Note: the PDK is modified. The flow below ran on ASAP7 with modified .lib files, in which the cells' delays, pin capacitances and power were randomly rescaled. The results are therefore not those of the original ASAP7. The other PDK files (.lef, .gds, wire RC) are unchanged.

==> src/rtl/debounce_multi.sv <==
// N-channel switch debouncer: 2-flop synchroniser, per-channel stability counter,
// registered level output and one-cycle rise/fall pulses.
module debounce_multi #(
    parameter int              N_CH      = 4,
    parameter int              CNT_W     = 4,
    parameter int              CNT_MAX   = 10,
    parameter logic [N_CH-1:0] RESET_VAL = '0
) (
    input  logic            clk,
    input  logic            reset,
    input  logic            tick,
    input  logic [N_CH-1:0] din,
    output logic [N_CH-1:0] dout,
    output logic [N_CH-1:0] rise,
    output logic [N_CH-1:0] fall
);

    localparam logic [CNT_W-1:0] CNT_LAST = CNT_W'(CNT_MAX - 1);

    logic [N_CH-1:0]  s1;
    logic [N_CH-1:0]  s2;
    logic [CNT_W-1:0] cnt [N_CH];

    always_ff @(posedge clk or posedge reset) begin
        if (reset) begin
            s1   <= RESET_VAL;
            s2   <= RESET_VAL;
            dout <= RESET_VAL;
            rise <= '0;
            fall <= '0;
            for (int i = 0; i < N_CH; i++) begin
                cnt[i] <= '0;
            end
        end else begin
            s1 <= din;
            s2 <= s1;
            for (int i = 0; i < N_CH; i++) begin
                rise[i] <= 1'b0;
                fall[i] <= 1'b0;
                // any return to the accepted level restarts qualification
                if (s2[i] == dout[i]) begin
                    cnt[i] <= '0;
                end else if (tick) begin
                    if (cnt[i] == CNT_LAST) begin
                        dout[i] <= s2[i];
                        rise[i] <= s2[i];
                        fall[i] <= ~s2[i];
                        cnt[i]  <= '0;
                    end else begin
                        cnt[i] <= cnt[i] + CNT_W'(1);
                    end
                end
            end
        end
    end

endmodule
==> config.mk <==
export PLATFORM = asap7
export DESIGN_NAME = debounce_multi
export DESIGN_NICKNAME = d
export VERILOG_FILES = /design/src/rtl/debounce_multi.sv
export SDC_FILE = /design/constraint.sdc
export NUM_CORES = 1
export LEC_CHECK = 0
export ABC_AREA = 1
export ABC_CLOCK_PERIOD_IN_PS = 200
export BC_NLDM_LIB_FILES = /design/modified/asap7sc7p5t_AO_RVT_FF_nldm_211120.lib /design/modified/asap7sc7p5t_INVBUF_RVT_FF_nldm_220122.lib /design/modified/asap7sc7p5t_OA_RVT_FF_nldm_211120.lib /design/modified/asap7sc7p5t_SIMPLE_RVT_FF_nldm_211120.lib /design/modified/asap7sc7p5t_SEQ_RVT_FF_nldm_220123.lib
export BUFFER_PORTS_ARGS = -buffer_cell BUFx3_ASAP7_75t_R
export CORE_MARGIN = 1.5
export CORE_UTILIZATION = 50
export CORNER = BC
export DETAILED_ROUTE_END_ITERATION = 8
export PLACE_DENSITY_LB_ADDON = 0.05
export RECOVER_POWER = 25
export SYNTH_ARGS = -nofsm -noshare
export SYNTH_HDL_FRONTEND = slang
export SYNTH_SLANG_ARGS = --single-unit
==> constraint.sdc <==
# times in ps, capacitances in fF
create_clock -name clk -period 200 [get_ports clk]
set_input_delay 30 -clock clk [delete_from_list [all_inputs] [get_ports clk]]
set_output_delay 30 -clock clk [all_outputs]
set_load 0.5 [all_outputs]
==> asap7_excerpts/config.mk <==
# From asap7/config.mk (excerpt)
# A value set with ?= is a default, which the design's own settings replace.
export DONT_USE_CELLS          = *x1p*_ASAP7* *xp*_ASAP7*
export DONT_USE_CELLS          += SDF* ICG*
export IO_PLACER_H             ?= M4
export IO_PLACER_V             ?= M5
export MIN_ROUTING_LAYER       ?= M2
export MIN_CLK_ROUTING_LAYER   ?= M4
export MAX_ROUTING_LAYER       ?= M7
==> asap7_excerpts/tech.lef <==
# From asap7/lef/asap7_tech_1x_201209.lef (excerpt)
LAYER M1
  TYPE ROUTING ;
  DIRECTION VERTICAL ;
  PITCH 0.036 ;
  WIDTH 0.018 ;
END M1
LAYER M2
  TYPE ROUTING ;
  DIRECTION HORIZONTAL ;
  WIDTH 0.018 ;
  PITCH 0.045 0.036 ;
END M2
LAYER M3
  TYPE ROUTING ;
  DIRECTION VERTICAL ;
  PITCH 0.036 ;
  WIDTH 0.018 ;
END M3
LAYER M4
  TYPE ROUTING ;
  DIRECTION HORIZONTAL ;
  PITCH 0.048 ;
  WIDTH 0.024 ;
END M4
LAYER M5
  TYPE ROUTING ;
  DIRECTION VERTICAL ;
  PITCH 0.048 ;
  WIDTH 0.024 ;
END M5
LAYER M6
  TYPE ROUTING ;
  DIRECTION HORIZONTAL ;
  PITCH 0.064 ;
  WIDTH 0.032 ;
END M6
LAYER M7
  TYPE ROUTING ;
  DIRECTION VERTICAL ;
  PITCH 0.064 ;
  WIDTH 0.032 ;
  TYPE ROUTING ;
  DIRECTION VERTICAL ;
END M7
# From asap7/lef/asap7sc7p5t_28_R_1x_220121a.lef (excerpt)
SITE asap7sc7p5t
  CLASS CORE ;
  SIZE 0.054 BY 0.270 ;
END asap7sc7p5t
==> asap7_excerpts/setRC.tcl <==
# From asap7/setRC.tcl (excerpt)
# kohm/um and fF/um, for estimates until the routed wires are extracted.
set_layer_rc -layer M2 -resistance 4.62311E-02 -capacitance 1.84542E-01
set_layer_rc -layer M3 -resistance 3.63251E-02 -capacitance 1.53955E-01
set_layer_rc -layer M4 -resistance 2.03083E-02 -capacitance 1.89434E-01
set_layer_rc -layer M5 -resistance 1.93005E-02 -capacitance 1.71593E-01
set_layer_rc -layer M6 -resistance 1.18619E-02 -capacitance 1.76146E-01
set_layer_rc -layer M7 -resistance 1.25311E-02 -capacitance 1.47030E-01
set_wire_rc -signal -resistance 3.23151E-02 -capacitance 1.73323E-01
set_wire_rc -clock -resistance 5.13971E-02 -capacitance 1.44549E-01
==> asap7_excerpts/modified/cells.lib <==
/* modified .lib (not the original values) */
/* An excerpt, not the whole library; the values are the modified ones that the flow read. It holds,
   for a selection of cell families, the type with the most instances after synthesis of run 1. It
   also covers part of the worst setup path after layout of run 1. Some of that path's arcs have
   their delay table, with only the index points near the path's slews and loads. The other tables
   are samples, cut to their first index points. All files have the units and conditions of the
   first. Everything else is left out. */
/* /design/modified/asap7sc7p5t_AO_RVT_FF_nldm_211120.lib (modified) */
library (asap7sc7p5t_AO_RVT_FF_nldm_211120) {
  delay_model : table_lookup;
  capacitive_load_unit (1,ff);
  leakage_power_unit : "1pW";
  time_unit : "1ps";
  voltage_unit : "1V";
  input_threshold_pct_fall : 50;
  input_threshold_pct_rise : 50;
  nom_voltage : 0.77;
  output_threshold_pct_fall : 50;
  output_threshold_pct_rise : 50;
  slew_lower_threshold_pct_fall : 10;
  slew_lower_threshold_pct_rise : 10;
  slew_upper_threshold_pct_fall : 90;
  slew_upper_threshold_pct_rise : 90;
  lu_table_template (delay_template_7x7_x1) {
    variable_1 : input_net_transition;
    variable_2 : total_output_net_capacitance;
  }
  cell (AOI21x1_ASAP7_75t_R) {
    area : 0.11664;
    leakage_power () {
      value : 37.1646;
    }
    pin (Y) {
      direction : output;
      function : "(!A1 * !B) + (!A2 * !B)";
      timing () {
        related_pin : "A1";
        timing_sense : negative_unate;
        timing_type : combinational;
        cell_rise (delay_template_7x7_x1) {
          index_1 ("5, 10, 20");
          index_2 ("0.36, 0.72");
          values ( \
            "3.34216, 3.92245", \
            "3.86868, 4.51378", \
            "4.58904, 5.33184" \
          );
        }
      }
    }
    pin (A1) {
      direction : input;
      capacitance : 1.153;
    }
    pin (A2) {
      direction : input;
      capacitance : 1.01349;
    }
    pin (B) {
      direction : input;
      capacitance : 1.15471;
    }
  }
}
/* /design/modified/asap7sc7p5t_INVBUF_RVT_FF_nldm_220122.lib (modified) */
library (asap7sc7p5t_INVBUF_RVT_FF_nldm_211120) {
  lu_table_template (delay_template_7x7_x1) {
    variable_1 : input_net_transition;
    variable_2 : total_output_net_capacitance;
  }
  cell (BUFx3_ASAP7_75t_R) {
    area : 0.08748;
    pin (Y) {
      direction : output;
      function : "A";
      timing () {
        related_pin : "A";
        timing_sense : positive_unate;
        timing_type : combinational;
        cell_rise (delay_template_7x7_x1) {
          index_1 ("5, 10, 20");
          index_2 ("1.44, 2.88");
          values ( \
            "8.58333, 9.82032", \
            "9.71457, 10.9354", \
            "11.7109, 12.9463" \
          );
        }
      }
    }
    pin (A) {
      direction : input;
      capacitance : 0.665772;
    }
  }
  cell (BUFx6f_ASAP7_75t_R) {
    area : 0.1458;
    leakage_power () {
      value : 172.214;
    }
    pin (Y) {
      direction : output;
      function : "A";
    }
    pin (A) {
      direction : input;
      capacitance : 1.27983;
    }
  }
  cell (INVx1_ASAP7_75t_R) {
    area : 0.04374;
    leakage_power () {
      value : 15.6558;
    }
    pin (Y) {
      direction : output;
      function : "!A";
    }
    pin (A) {
      direction : input;
      capacitance : 0.834134;
    }
  }
  cell (INVx2_ASAP7_75t_R) {
    area : 0.05832;
    pin (Y) {
      direction : output;
      function : "!A";
      timing () {
        related_pin : "A";
        timing_sense : negative_unate;
        timing_type : combinational;
        cell_rise (delay_template_7x7_x1) {
          index_1 ("20, 40, 80");
          index_2 ("1.44, 2.88, 5.76");
          values ( \
            "4.45983, 6.08197, 8.55301", \
            "5.92812, 8.07359, 11.4265", \
            "7.96095, 10.8887, 15.3539" \
          );
        }
      }
    }
    pin (A) {
      direction : input;
      capacitance : 1.61095;
    }
  }
}
/* /design/modified/asap7sc7p5t_OA_RVT_FF_nldm_211120.lib (modified) */
library (asap7sc7p5t_OA_RVT_FF_nldm_211120) {
  lu_table_template (delay_template_7x7_x1) {
    variable_1 : input_net_transition;
    variable_2 : total_output_net_capacitance;
  }
  power_lut_template (power_template_7x7_x1) {
    variable_1 : input_transition_time;
    variable_2 : total_output_net_capacitance;
  }
  cell (OAI21x1_ASAP7_75t_R) {
    area : 0.11664;
    leakage_power () {
      value : 70.5124;
    }
    pin (Y) {
      direction : output;
      function : "(!A1 * !A2) + (!B)";
      timing () {
        related_pin : "A1";
        timing_sense : negative_unate;
        timing_type : combinational;
        cell_rise (delay_template_7x7_x1) {
          index_1 ("5, 10, 20");
          index_2 ("0.72, 1.44, 2.88");
          values ( \
            "3.96453, 4.96082, 6.88844", \
            "4.74735, 5.72801, 7.66152", \
            "6.05379, 7.26674, 9.3379" \
          );
        }
      }
      internal_power () {
        related_pin : "B";
        when : "(!A1 * A2)";
        rise_power (power_template_7x7_x1) {
          index_1 ("5, 10, 20");
          index_2 ("0.72, 1.44");
          values ( \
            "0.286932, 0.29248", \
            "0.280285, 0.283633", \
            "0.280364, 0.282905" \
          );
        }
      }
    }
    pin (A1) {
      direction : input;
      capacitance : 1.4127;
    }
    pin (A2) {
      direction : input;
      capacitance : 1.22997;
    }
    pin (B) {
      direction : input;
      capacitance : 1.57193;
    }
  }
}
/* /design/modified/asap7sc7p5t_SIMPLE_RVT_FF_nldm_211120.lib (modified) */
library (asap7sc7p5t_SIMPLE_RVT_FF_nldm_250407) {
  lu_table_template (delay_template_7x7) {
    variable_1 : input_net_transition;
    variable_2 : total_output_net_capacitance;
  }
  power_lut_template (power_template_7x7) {
    variable_1 : input_transition_time;
    variable_2 : total_output_net_capacitance;
  }
  cell (AND2x2_ASAP7_75t_R) {
    area : 0.08748;
    cell_leakage_power : 66.7143;
    leakage_power () {
      value : 66.7143;
    }
    pin (Y) {
      direction : output;
      function : "(A * B)";
      timing () {
        related_pin : "A";
        timing_sense : positive_unate;
        timing_type : combinational;
        cell_rise (delay_template_7x7) {
          index_1 ("5, 10");
          index_2 ("1.44, 2.88, 5.76");
          values ( \
            "14.22, 16.6549, 20.8551", \
            "15.1692, 17.6017, 21.7964" \
          );
        }
      }
    }
    pin (A) {
      direction : input;
      capacitance : 0.497664;
    }
    pin (B) {
      direction : input;
      capacitance : 0.50777;
    }
  }
  cell (NAND2x1_ASAP7_75t_R) {
    area : 0.08748;
    cell_leakage_power : 36.5114;
    leakage_power () {
      value : 36.5114;
    }
    pin (Y) {
      direction : output;
      function : "(!A) + (!B)";
      timing () {
        related_pin : "A";
        timing_sense : negative_unate;
        timing_type : combinational;
        cell_rise (delay_template_7x7) {
          index_1 ("5, 10");
          index_2 ("0.72, 1.44");
          values ( \
            "5.58356, 7.02518", \
            "6.76367, 8.2139" \
          );
        }
      }
    }
    pin (A) {
      direction : input;
      capacitance : 1.32715;
    }
    pin (B) {
      direction : input;
      capacitance : 1.32908;
    }
  }
  cell (NOR2x1_ASAP7_75t_R) {
    area : 0.08748;
    cell_leakage_power : 18.3492;
    leakage_power () {
      value : 18.3492;
    }
    pin (Y) {
      direction : output;
      function : "(!A * !B)";
      timing () {
        related_pin : "A";
        timing_sense : negative_unate;
        timing_type : combinational;
        cell_rise (delay_template_7x7) {
          index_1 ("5, 10, 20");
          index_2 ("0.72, 1.44, 2.88");
          values ( \
            "3.84408, 4.91434, 7.00762", \
            "4.53456, 5.63898, 7.74273", \
            "5.42412, 6.74089, 9.0785" \
          );
        }
      }
      internal_power () {
        related_pin : "B";
        rise_power (power_template_7x7) {
          index_1 ("5, 10, 20");
          index_2 ("0.72, 1.44, 2.88");
          values ( \
            "0.536155, 0.548545, 0.558511", \
            "0.522379, 0.532654, 0.546196", \
            "0.519944, 0.525158, 0.533794" \
          );
        }
      }
    }
    pin (A) {
      direction : input;
      capacitance : 1.32912;
    }
    pin (B) {
      direction : input;
      capacitance : 1.34711;
    }
  }
  cell (OR2x6_ASAP7_75t_R) {
    area : 0.17496;
    cell_leakage_power : 172.978;
    leakage_power () {
      value : 172.978;
    }
    pin (Y) {
      direction : output;
      function : "(A) + (B)";
      timing () {
        related_pin : "A";
        timing_sense : positive_unate;
        timing_type : combinational;
        cell_rise (delay_template_7x7) {
          index_1 ("5, 10");
          index_2 ("2.88, 5.76, 11.52");
          values ( \
            "7.51913, 8.4788, 10.0908", \
            "8.30805, 9.26558, 10.8794" \
          );
        }
      }
    }
    pin (A) {
      direction : input;
      capacitance : 1.12409;
    }
    pin (B) {
      direction : input;
      capacitance : 1.11929;
    }
  }
  cell (TIEHIx1_ASAP7_75t_R) {
    area : 0.04374;
    cell_leakage_power : 0.441071;
    leakage_power () {
      value : 0.441071;
    }
    pin (H) {
      direction : output;
      function : "1";
    }
  }
  cell (XOR2x2_ASAP7_75t_R) {
    area : 0.16038;
    cell_leakage_power : 97.7864;
    leakage_power () {
      value : 97.7864;
    }
    pin (Y) {
      direction : output;
      function : "(A * !B) + (!A * B)";
      timing () {
        related_pin : "A";
        timing_sense : non_unate;
        timing_type : combinational;
        cell_rise (delay_template_7x7) {
          index_1 ("5, 10");
          index_2 ("1.44, 2.88");
          values ( \
            "19.9503, 22.183", \
            "21.2175, 23.4539" \
          );
        }
      }
    }
    pin (A) {
      direction : input;
      capacitance : 0.936076;
    }
    pin (B) {
      direction : input;
      capacitance : 1.01684;
    }
  }
}
/* /design/modified/asap7sc7p5t_SEQ_RVT_FF_nldm_220123.lib (modified) */
library (asap7sc7p5t_SEQ_RVT_FF_nldm_220123) {
  lu_table_template (delay_template_7x7) {
    variable_1 : input_net_transition;
    variable_2 : total_output_net_capacitance;
  }
  power_lut_template (passive_power_template_7x1) {
    variable_1 : input_transition_time;
  }
  cell (DFFASRHQNx1_ASAP7_75t_R) {
    area : 0.37908;
    leakage_power () {
      value : 78.1751;
    }
    pin (QN) {
      direction : output;
      function : "IQN";
      timing () {
        related_pin : "CLK";
        timing_sense : non_unate;
        timing_type : rising_edge;
        cell_fall (delay_template_7x7) {
          index_1 ("10, 20");
          index_2 ("5.76, 11.52, 23.04");
          values ( \
            "31.8587, 40.4031, 55.643", \
            "33.4015, 41.9444, 57.1813" \
          );
        }
      }
    }
    pin (CLK) {
      direction : input;
      capacitance : 0.488057;
      internal_power () {
        when : "(!D * !RESETN * !SETN * !QN)";
        rise_power (passive_power_template_7x1) {
          index_1 ("5, 10");
          values ( \
            "0.291015, 0.286804" \
          );
        }
      }
    }
    pin (D) {
      direction : input;
      capacitance : 0.604726;
    }
    pin (RESETN) {
      direction : input;
      capacitance : 0.778822;
    }
    pin (SETN) {
      direction : input;
      capacitance : 1.12953;
    }
    ff (IQN,IQNN) {
      clear : "!SETN";
      clocked_on : "CLK";
      next_state : "!D";
      preset : "!RESETN";
    }
  }
}
The following results are with the modified .lib, not the original.
The excerpt's cells in the synthesized netlist of run 1

Cells by type:

| cell type        | number | area of all instances (sq um) |
|---|---|---|
| DFFASRHQNx1      | 36     | 13.647 |
| INVx1            | 26     | 1.137 |
| NOR2x1           | 25     | 2.187 |
| OAI21x1          | 16     | 1.866 |
| NAND2x1          | 16     | 1.400 |
| AOI21x1          | 9      | 1.050 |
| BUFx6f           | 8      | 1.166 |
| AND2x2           | 8      | 0.700 |
| OR2x6            | 4      | 0.700 |
| INVx2            | 4      | 0.233 |
| XOR2x2           | 3      | 0.481 |
| TIEHIx1          | 1      | 0.044 |
| other types (10) | 41     | 5.016 |
| total            | 197    | 29.627 |

Cell delays on the worst setup path of the routed design of run 1

Extracted parasitics: loads include the wires, and delays are computed at the effective capacitance, not at the whole load.

Path kind: flip-flop to output port
Launch clock arrival: 27.3 ps

Arcs:

| cell type   | pins      | transitions  | wire delay to the input (ps) | slew at the input (ps) | fanout | load (fF) | arc delay (ps) | output arrival (ps) |
|---|---|---|---|---|---|---|---|---|
| DFFASRHQNx1 | CLK to QN | rise to fall | 0.0                          | 17.9                   | 3      | 6.05      | 32.9           | 60.2 |
| INVx2       | A to Y    | fall to rise | 0.9                          | 24.6                   | 4      | 5.53      | 8.8            | 69.9 |
| BUFx3       | A to Y    | rise to rise | 0.2                          | 12.0                   | 1      | 0.64      | 9.4            | 79.6 |

Data arrival time: 79.6 ps
Required time: 170.0 ps
Path slack: 90.4 ps

The following results are with the modified .lib, not the original.
==> run_results.csv, run 1 <==
group,metric,value,unit
clock_tree,cts_sinks,36,
timing,drv_slew,0,
status,outcome,"complete, no violations",
floorplan,ios,19,
pwr,leakagePower,8.26,nW
synthesis,ys_seq_elements,36,
clock_tree,h-tree-depth,2,
clock_tree,clockRootBuffer,"BUFx2",
timing,holdWs,3.18,ps
timing,worstMarginPinSlew,116,ps
route,drc,0,
setup_path,worstPathRequired,170,ps
place,hpwl,304,um
synthesis,yosysTopAreaCell,"DFFASRHQNx1",
grt,grtUsageTotal,0.0477,
synthesis,syn-cell-area,29.6,um2
pwr,cellPowerDensity,15000,mW/mm2
setup_path,crit_type,"register to primary output",
pwr,p_int,0.274,mW
pwr,combPwrFrac,0.275,
pwr,p_switching,0.232,mW
final_layout,diodes,0,
synthesis,synth.area.top_cells,"DFFASRHQNx1 46%, NOR2x1 7.4%, OAI21x1 6.3%",
synthesis,syn_inst,197,
setup_path,startpoint_type,"register",
pwr,pwr-share-seq,0.484,
pwr,ir_drop,0.00313,V
timing,setup_tns,0,ps
clock_tree,cts_resized,0,
floorplan,die_w,10.7,um
route,route.vias.total,1687,
grt,grt_pass1_vias,1574,
timing,setup_viol_count_final,0,
pwr,swShare,0.459,
timing,rsz0062_at_grt,"false",
clock_tree,cts_tree,"done",
timing,fin_crit_sh,0.548,
synthesis,syn_avg_cell_area,0.150,um2
place,numPortBuffers,18,
timing,hold_viol,0,
setup_path,cp_max_fo,4,
pwr,clockPowerShare,0.241,
final_layout,synthToLayoutAreaGrowth,13.8,%
synthesis,synth_top_cell_area_share,0.461,
final_layout,nets,256,
timing,skew,2.44,ps
hold_path,min_path_type,"input port to register",
final_layout,drive_above_1_share,0.264,
timing,max_freq,9.12,GHz
synthesis,ys_seq_area_frac,0.461,
grt,grt_pass1_wl,695,um
timing,period_minus_slack,110,ps
floorplan,die_y,10.7,um
route,drt_iter0_drc,31,
clock_tree,clkLatencyLatePin,27,ps
synthesis,yosysUniqueCellTypes,22,
setup_path,cp-end-kind,"primary output",
run,drv_cap,0,
route,viasPerCell,5.51,
grt,grt_max_degree,37,
route,detailedRoute.firstPassIterationCount,2,
route,antenna_left,0,
floorplan,row_count,28,
route,wire_per_inst,1.29,um
timing,relSlewSlack,0.636,
place,routabilityCongestion,0.541,
clock_tree,clockBufferDepth,2,
clock_tree,cts_made_buffers,5,
floorplan,initial_core_util,0.511,
floorplan,die_area,114,um2
synthesis,synth_warnings,1,
route,drt-total-wl,396,um
setup_path,arrival,80,ps
floorplan,core_area,58.0,um2
clock_tree,clk_pin_slew,18,ps
grt,grt-ovfl-total,0,
==> what timing repair did <==
item | in CTS | in global routing
endpoints found under the hold margin | 0 | 1
setup buffers | 0 | 0
hold buffers | 0 | 1
setup endpoints to repair | 0 | 0
==> power by group through the flow <==
stage	Sequential [mW]	Combinational, mW	Clock [mW]
3_3_place_gp	0.250	0.139	0
3_5_place_dp	0.250	0.140	0
6_report	0.245	0.139	0.122
4_1_cts	0.246	0.140	0.126
5_1_grt	0.249	0.147	0.134
2_1_floorplan	0.216	0.188	0
==> registers in the layout, indices dropped and copies added, names as in the netlist <==
name,cells
cnt,16
dout,4
rise,4
s2,4
s1,4
fall,4
==> metal layers <==
layer  global-route usage  wire (um)  vias up
M1                      -          -      682
M2                  0.110        169      939
M3                 0.0886        192       50
M4                 0.0208         22       16
M5                 0.0149         11        0
M6                      0          0        0
M7                      0          0        -
==> synth_stat cells <==
cell type,number
DFFASRHQNx1,36
INVx1,26
NOR2x1,25
NAND2x1,16
OAI21x1,16
AOI21x1,9
NOR2x2,9
AND2x2,8
BUFx6f,8
OA21x2,7
OAI22x1,7
AO21x1,4
AOI22x1,4
INVx2,4
OR2x6,4
OR4x1,4
INVx4,3
XOR2x2,3
AOI211x1,1
BUFx4f,1
INVx3,1
TIEHIx1,1
==> worst paths after layout <==
check | from | endpoint | slack, ps | cells after the start
min reg2reg | s1[1] | s2[1] | 16 | 1
max in group asynchronous | reset | fall[0] | 146 | 2
min in group asynchronous | reset | rise[2] | 37 | 2
max reg2reg | s2[2] | dout[2] | 112 | 5
max | dout[3] | dout[3] | 90 | 2
min | din[2] | s1[2] | 3 | 1
==> per-stage QoR <==
| step | std cells | total power, mW | instance area (um2) | utilization | setup slack (ps) |
|---|---|---|---|---|---|
| 3_5_place_dp | 297 | 0.390 | 33.1 | 0.571 | 114 |
| 3_3_place_gp | 297 | 0.390 | 33.1 | 0.571 | 114 |
| 5_1_grt | 306 | 0.530 | 33.7 | 0.581 | 87.5 |
| 6_report | 306 | 0.507 | 33.7 | 0.581 | 90.4 |
| 2_1_floorplan | 232 | 0.404 | 31.2 | - | 123 |
| 4_1_cts | 305 | 0.512 | 33.7 | 0.581 | 90.0 |
==> critical path, cell delays in order, from the launching register on <==
cell and delay (ps):
DFFASRHQNx1 33, INVx2 9, BUFx3 9
==> layout by cell type, fill, tap and decap left out, types with 7 or more instances in the layout <==
master	n
AND2x2	8
AOI21x1	9
BUFx2	13
BUFx3	13
DFFASRHQNx1	36
INVx1	26
NAND2x1	16
NOR2x1	25
NOR2x2	9
OA21x2	7
OAI21x1	16
OAI22x1	7
TIEHIx1	36
==> cell type report <==
class / count / area [um2]
inverters: 34 / 1.71
multi-input cells: 117 / 12.9
well taps: 56 / 1.63
clock buffers: 8 / 0.627
fillers: 321 / 24.3
tie cells: 36 / 1.57
flip-flops and latches: 36 / 13.6
repair buffers: 19 / 1.57
==> cell families after synthesis <==
kind of cell | share of synthesized area
AOI/OAI and AO/OA | 0.194
xor gates and xnor gates | 0.0162
buffers and inverters | 0.101
DFF | 0.461
other | 0.00148
and+or+nand+nor | 0.226
No activity file was read; power rests on OpenSTA's default activity.
==> run 2: changes to the inputs <==
- ABC_CLOCK_PERIOD_IN_PS: 200 -> 114
- clock period: 200 -> 114 ps (I/O delays scaled with it)
The following results are with the modified .lib, not the original.
==> run 2 against run 1 <==
- worst setup slack lost 74 ps
- first-iteration DRC count grew 110%
- clock power grew 79%
- wire length grew 3.3%
- cell area grew 1.8%
- power grew 77%
- flip-flop and latch count is the same
- sequential power grew 76%
- critical endpoint is now dout[0]
==> run_results.csv, run 2 (synthesized netlist as in run 1, its figures left out) <==
group,metric,value,unit
timing,max_freq,10.3,GHz
clock_tree,cts_setup_buffers,0,
final_layout,largest_reg_flops,16,
setup_path,arrival,80,ps
clock_tree,cts_sinks,36,
floorplan,initial_core_util,0.511,
final_layout,drive_above_1_share,0.287,
timing,rsz0062_at_grt,"false",
final_layout,diodes,0,
route,drt-total-wl,409,um
grt,grtUsageTotal,0.0484,
hold_path,min_path_type,"input port to register",
setup_path,cp-end-kind,"primary output",
run,drv_cap,0,
place,hpwl,303,um
timing,skew,2.54,ps
floorplan,row_count,28,
timing,hold_viol,0,
timing,worstMarginPinSlew,86.6,ps
final_layout,nets,264,
floorplan,die_w,10.7,um
route,dr_wl_m4,22,um
hold_path,min_to,"s1[0]",
grt,grt_pass1_wl,709,um
place,dp_slack,28.4,ps
setup_path,startpoint_type,"register",
setup_path,cp_max_fo,4,
pwr,ir_drop,0.00557,V
setup_path,worstPathRequired,97,ps
route,route.vias.total,1744,
floorplan,die_area,114,um2
clock_tree,cts_tree,"done",
timing,layout_setup_ws,16.9,ps
clock_tree,h-tree-depth,2,
route,wl_m3,197,um
route,drc,0,
floorplan,ios,19,
floorplan,die_y,10.7,um
clock_tree,clkLatencyLatePin,28,ps
grt,grt_max_degree,37,
timing,setup_viol_count_final,0,
timing,relSlewSlack,0.729,
clock_tree,clockRootBuffer,"BUFx2",
floorplan,core_area,58.0,um2
grt,grt_pass1_vias,1671,
route,antenna_left,0,
grt,grt-ovfl-total,0,
pwr,leakagePower,8.52,nW
final_layout,largest-register,"cnt",
pwr,cellPowerDensity,26200,mW/mm2
setup_path,r2r_cells,5,
setup_path,reg2reg_slack,27,ps
route,wl_m2,175,um
status,outcome,"complete, no violations",
timing,setup_tns,0,ps
place,routabilityCongestion,0.537,
route,detailedRoute.firstPassIterationCount,3,
route,viasPerCell,5.55,
route,wire_per_inst,1.30,um
setup_path,crit_type,"register to primary output",
clock_tree,cts_made_buffers,5,
setup_path,r2r_end,"cnt[0]",
place,numPortBuffers,18,
final_layout,synthToLayoutAreaGrowth,15.8,%
route,drt_iter0_drc,64,
timing,fin_crit_sh,0.852,
hold_path,hp-start,"din[0]",
clock_tree,clk_pin_slew,19,ps
hold_path,holdPathStages,3,
setup_path,reg2reg_from,"s2[3]",
clock_tree,clockBufferDepth,2,
pwr,p_total,0.898,mW
timing,period_minus_slack,97.1,ps
final_layout,layout_common_cells,"36 x DFFASRHQNx1, 36 x TIEHIx1, 26 x INVx1, 25 x NOR2x1, 17 x BUFx3",
timing,drv_slew,0,
final_layout,utilization,0.592,
## run 2: area by class of cell
cell class                 instances  area [um2]
clock buffer                       6       0.481
tie                               36        1.57
multi-input combinational        117        12.9
tap                               56        1.63
inverter                          34        1.71
sequential                        36        13.6
timing repair buffer              27        2.22
fill                             332        23.6
clock inverter                     2       0.117
## run 2: repair_timing
action | CTS | global route
endpoints found under the setup margin | 0 | 0
gates resized for setup | 0 | 0
hold buffers | 8 | 0
endpoints found under the hold margin | 4 | 0
## run 2: how the worst max path moves through the flow
| stage | cells after the start | start | endpoint | slack (ps) |
|---|---|---|---|---|
| after global routing | 2 | dout[3] | dout[3] | 14 |
| after global placement | 5 | s2[0] | dout[0] | 29 |
| after detailed placement | 5 | s2[3] | dout[3] | 28 |
| after CTS | 2 | dout[0] | dout[0] | 16 |
| final | 2 | dout[0] | dout[0] | 17 |
| after floorplan | 5 | dout[3] | dout[3] | 38 |
## run 2: per-layer routing
layer / GRT usage / vias up / share of wire
M7: 0 / - / 0
M6: 0 / 0 / 0
M5: 0.0182 / 0 / 0.032
M4: 0.0179 / 18 / 0.054
M3: 0.0960 / 62 / 0.48
M2: 0.104 / 966 / 0.43
M1: - / 698 / -
## run 2: worst max-delay path: stages (launching register included)
cell and delay (ps):
DFFASRHQNx1 33, INVx2 9, BUFx3 9
## run 2: through the flow
stage,area (um2),cells,hold WS (ps)
floorplan,31.2,232,11.6
global placement,33.2,298,16.5
detailed placement,33.2,298,16.8
CTS,34.4,314,2.63
global route,34.3,314,3.96
finish,34.3,314,5.47
## run 2: where the power goes
| part | leakage, nW | internal, mW | switching [mW] |
|---|---|---|---|
| logic | 6.72 | 0.0879 | 0.163 |
| registers | 1.57 | 0.332 | 0.0975 |
| clock network | 0.232 | 0.0540 | 0.164 |
==> run 3: changes to the inputs <==
- ABC_AREA: 1 -> default
The following results are with the modified .lib, not the original.
==> run 3 against run 2 <==
- power decreased by 36%
- critical path type is now register to register
- non-clock buffer count increased by 6
- register-to-register slack got worse by 14 ps
- cell count decreased by 11%
- largest cell class unchanged
==> run_results.csv, run 3 <==
group,metric,value,unit
setup_path,startpoint_type,"register",
synthesis,synth.most_common_cell,"DFFASRHQNx1",
pwr,cellPowerDensity,19000,mW/mm2
floorplan,ios,19,
synthesis,syn-cell-area,24.4,um2
clock_tree,clk_pin_slew,17,ps
synthesis,synth-async-reset-ratio,1.00,
timing,setup_tns,0,ps
clock_tree,h-tree-depth,2,
clock_tree,clkLatencyLatePin,27,ps
timing,max_freq,9.91,GHz
hold_path,min_to,"s1[2]",
setup_path,r2r_cells,3,
pwr,ir_drop,0.00486,V
final_layout,synthToLayoutAreaGrowth,24.9,%
floorplan,row_count,25,
synthesis,yosysUniqueCellTypes,19,
setup_path,reg2reg_slack,13,ps
synthesis,synthTopCellsByCount,"36 x DFFASRHQNx1, 26 x INVx1, 16 x NAND2x1",
timing,hold_viol,0,
timing,fin_crit_sh,0.885,
place,routabilityCongestion,0.524,
timing,drv_slew,0,
setup_path,path_cells,"INVx2 > AND4x2 > AND4x2",
place,numPortBuffers,18,
setup_path,cp_common_cell,"AND4x2",
setup_path,arrival,119,ps
place,hpwl,285,um
route,antenna_left,0,
route,route.vias.total,1583,
grt,grtUsageTotal,0.0507,
setup_path,r2r_end,"fall[2]",
synthesis,synth_compound_area_frac,0.103,
synthesis,yosys.area_share.simple,0.206,
synthesis,synth_comb_area_leader,"simple AND/OR/NAND/NOR gates",
synthesis,synth_xor_xnor_area_share,0.0539,
synthesis,syn_inst,158,
synthesis,ys.flop_type,"DFFASRHQNx1",
timing,relSlewSlack,0.733,
floorplan,die_y,9.98,um
final_layout,nets,237,
pwr,leakagePower,8.63,nW
final_layout,layout_common_cells,"36 x DFFASRHQNx1, 36 x TIEHIx1, 26 x INVx1, 21 x BUFx2, 19 x BUFx3",
setup_path,crit_path_max_incr_delay,31,ps
timing,rsz0062_at_grt,"false",
route,drt_iter0_drc,34,
clock_tree,cts_sinks,36,
clock_tree,clockRootBuffer,"BUFx2",
synthesis,syn_avg_cell_area,0.154,um2
timing,period_minus_slack,101,ps
final_layout,largest_reg_flops,16,
grt,grt_pass1_vias,1507,
synthesis,synth_top_cell_area_share,0.560,
synthesis,yosysTopAreaCell,"DFFASRHQNx1",
floorplan,core_area,47.0,um2
route,wire_per_inst,1.37,um
grt,grt_pass1_wl,664,um
route,drt-total-wl,385,um
timing,worstMarginPinSlew,85.6,ps
grt,grt-ovfl-total,0,
final_layout,largest-register,"cnt",
setup_path,cp_max_fo,5,
setup_path,cp_top_family,"simple AND/OR/NAND/NOR gates",
synthesis,synth.area.top_cells,"DFFASRHQNx1 56%, AND4x2 5.7%, NAND2x1 5.7%",
route,viasPerCell,5.63,
clock_tree,cts_made_buffers,5,
clock_tree,cts_resized,0,
setup_path,crit_type,"register to register",
hold_path,min_path_type,"input port to register",
route,detailedRoute.firstPassIterationCount,2,
synthesis,ys_seq_elements,36,
setup_path,startpoint,"cnt[4]",
final_layout,drive_above_1_share,0.394,
floorplan,die_w,9.98,um
hold_path,holdPathStages,3,
setup_path,worst_path_max_delay_cell,"DFFASRHQNx1",
setup_path,reg2reg_from,"cnt[4]",
clock_tree,clockBufferDepth,2,
synthesis,ys_seq_area_frac,0.560,
route,drc,0,
floorplan,die_area,99.6,um2
timing,setup_viol_count_final,0,
clock_tree,cts_tree,"done",
clock_tree,cts_setup_buffers,0,
pwr,p_total,0.578,mW
grt,grt_max_degree,37,
status,outcome,"complete, no violations",
run,drv_cap,0,
place,placed_area,29.3,um2
timing,skew,2.14,ps
synthesis,synth_fa_ha_area_frac,0,
setup_path,cp-end-kind,"register",
floorplan,initial_core_util,0.518,
hold_path,hp-start,"din[2]",
final_layout,diodes,0,
synthesis,synth_warnings,1,
setup_path,path_buf_inv,1,
final_layout,final_cell_area,30.4,um2
setup_path,worstPathRequired,132,ps
==> run 3: cells by family (layout without fill, tap and decap cells) <==
group	Yosys count	in the layout
flip-flops	36	36
buffers and inverters	37	75
other	1	36
AO/OA/AOI/OAI	24	24
AND/OR/NAND/NOR	52	52
XOR/XNOR	8	8
==> run 3: tightest hold or removal path, cell delays in order <==
cell and delay, ps:
BUFx2 8, BUFx2 8, BUFx2 9
==> run 3: cell type report <==
cell class,instances,area (um2)
Fill cell,249,16.6
Sequential cell,36,13.6
Multi-Input combinational cell,84,8.84
Timing Repair Buffer,33,2.68
Inverter,34,1.60
Tie cell,36,1.57
Tap cell,50,1.46
Clock buffer,8,0.627
==> run 3: timing repair <==
item                                    4_1_cts  5_1_grt
hold buffers                                  8        0
endpoints found under the setup margin        0        0
hold endpoints to repair                      4        0
==> run 3: worst max-delay path by stage <==
| stage | end | slack, ps | depth (start not counted) |
|---|---|---|---|
| after floorplan | fall[2] | 20 | 3 |
| after global placement | fall[2] | 17 | 3 |
| after detailed placement | rise[2] | 16 | 3 |
| after CTS | fall[2] | 14 | 3 |
| after global routing | rise[2] | 12 | 3 |
| final | fall[2] | 13 | 3 |
==> run 3: stage by stage <==
stage	setup WS [ps]	hold slack, ps	util	instances
after floorplan	19.5	11.6	-	193
after global placement	16.8	17.1	0.623	265
after detailed placement	15.8	16.9	0.623	265
after CTS	13.6	6.60	0.649	281
after global routing	11.7	5.97	0.647	281
final	13.1	7.77	0.647	281
==> run 3: power breakdown <==
part / internal (mW) / leakage [nW] / total (mW) / switching (mW)
clock network: 0.0638 / 0.258 / 0.208 / 0.144
registers: 0.273 / 1.56 / 0.288 / 0.0147
logic: 0.0260 / 6.82 / 0.0827 / 0.0567
total: 0.363 / 8.63 / 0.578 / 0.216
==> run 3: layer usage <==
layer | track usage | share of wire | vias to the layer above | routed length, um
M7 | 0 | 0 | - | 0
M6 | 0 | 0 | 0 | 0
M5 | 0.0144 | 0.023 | 0 | 9
M4 | 0.0216 | 0.073 | 13 | 28
M3 | 0.105 | 0.53 | 81 | 205
M2 | 0.105 | 0.37 | 882 | 141
M1 | - | - | 607 | -
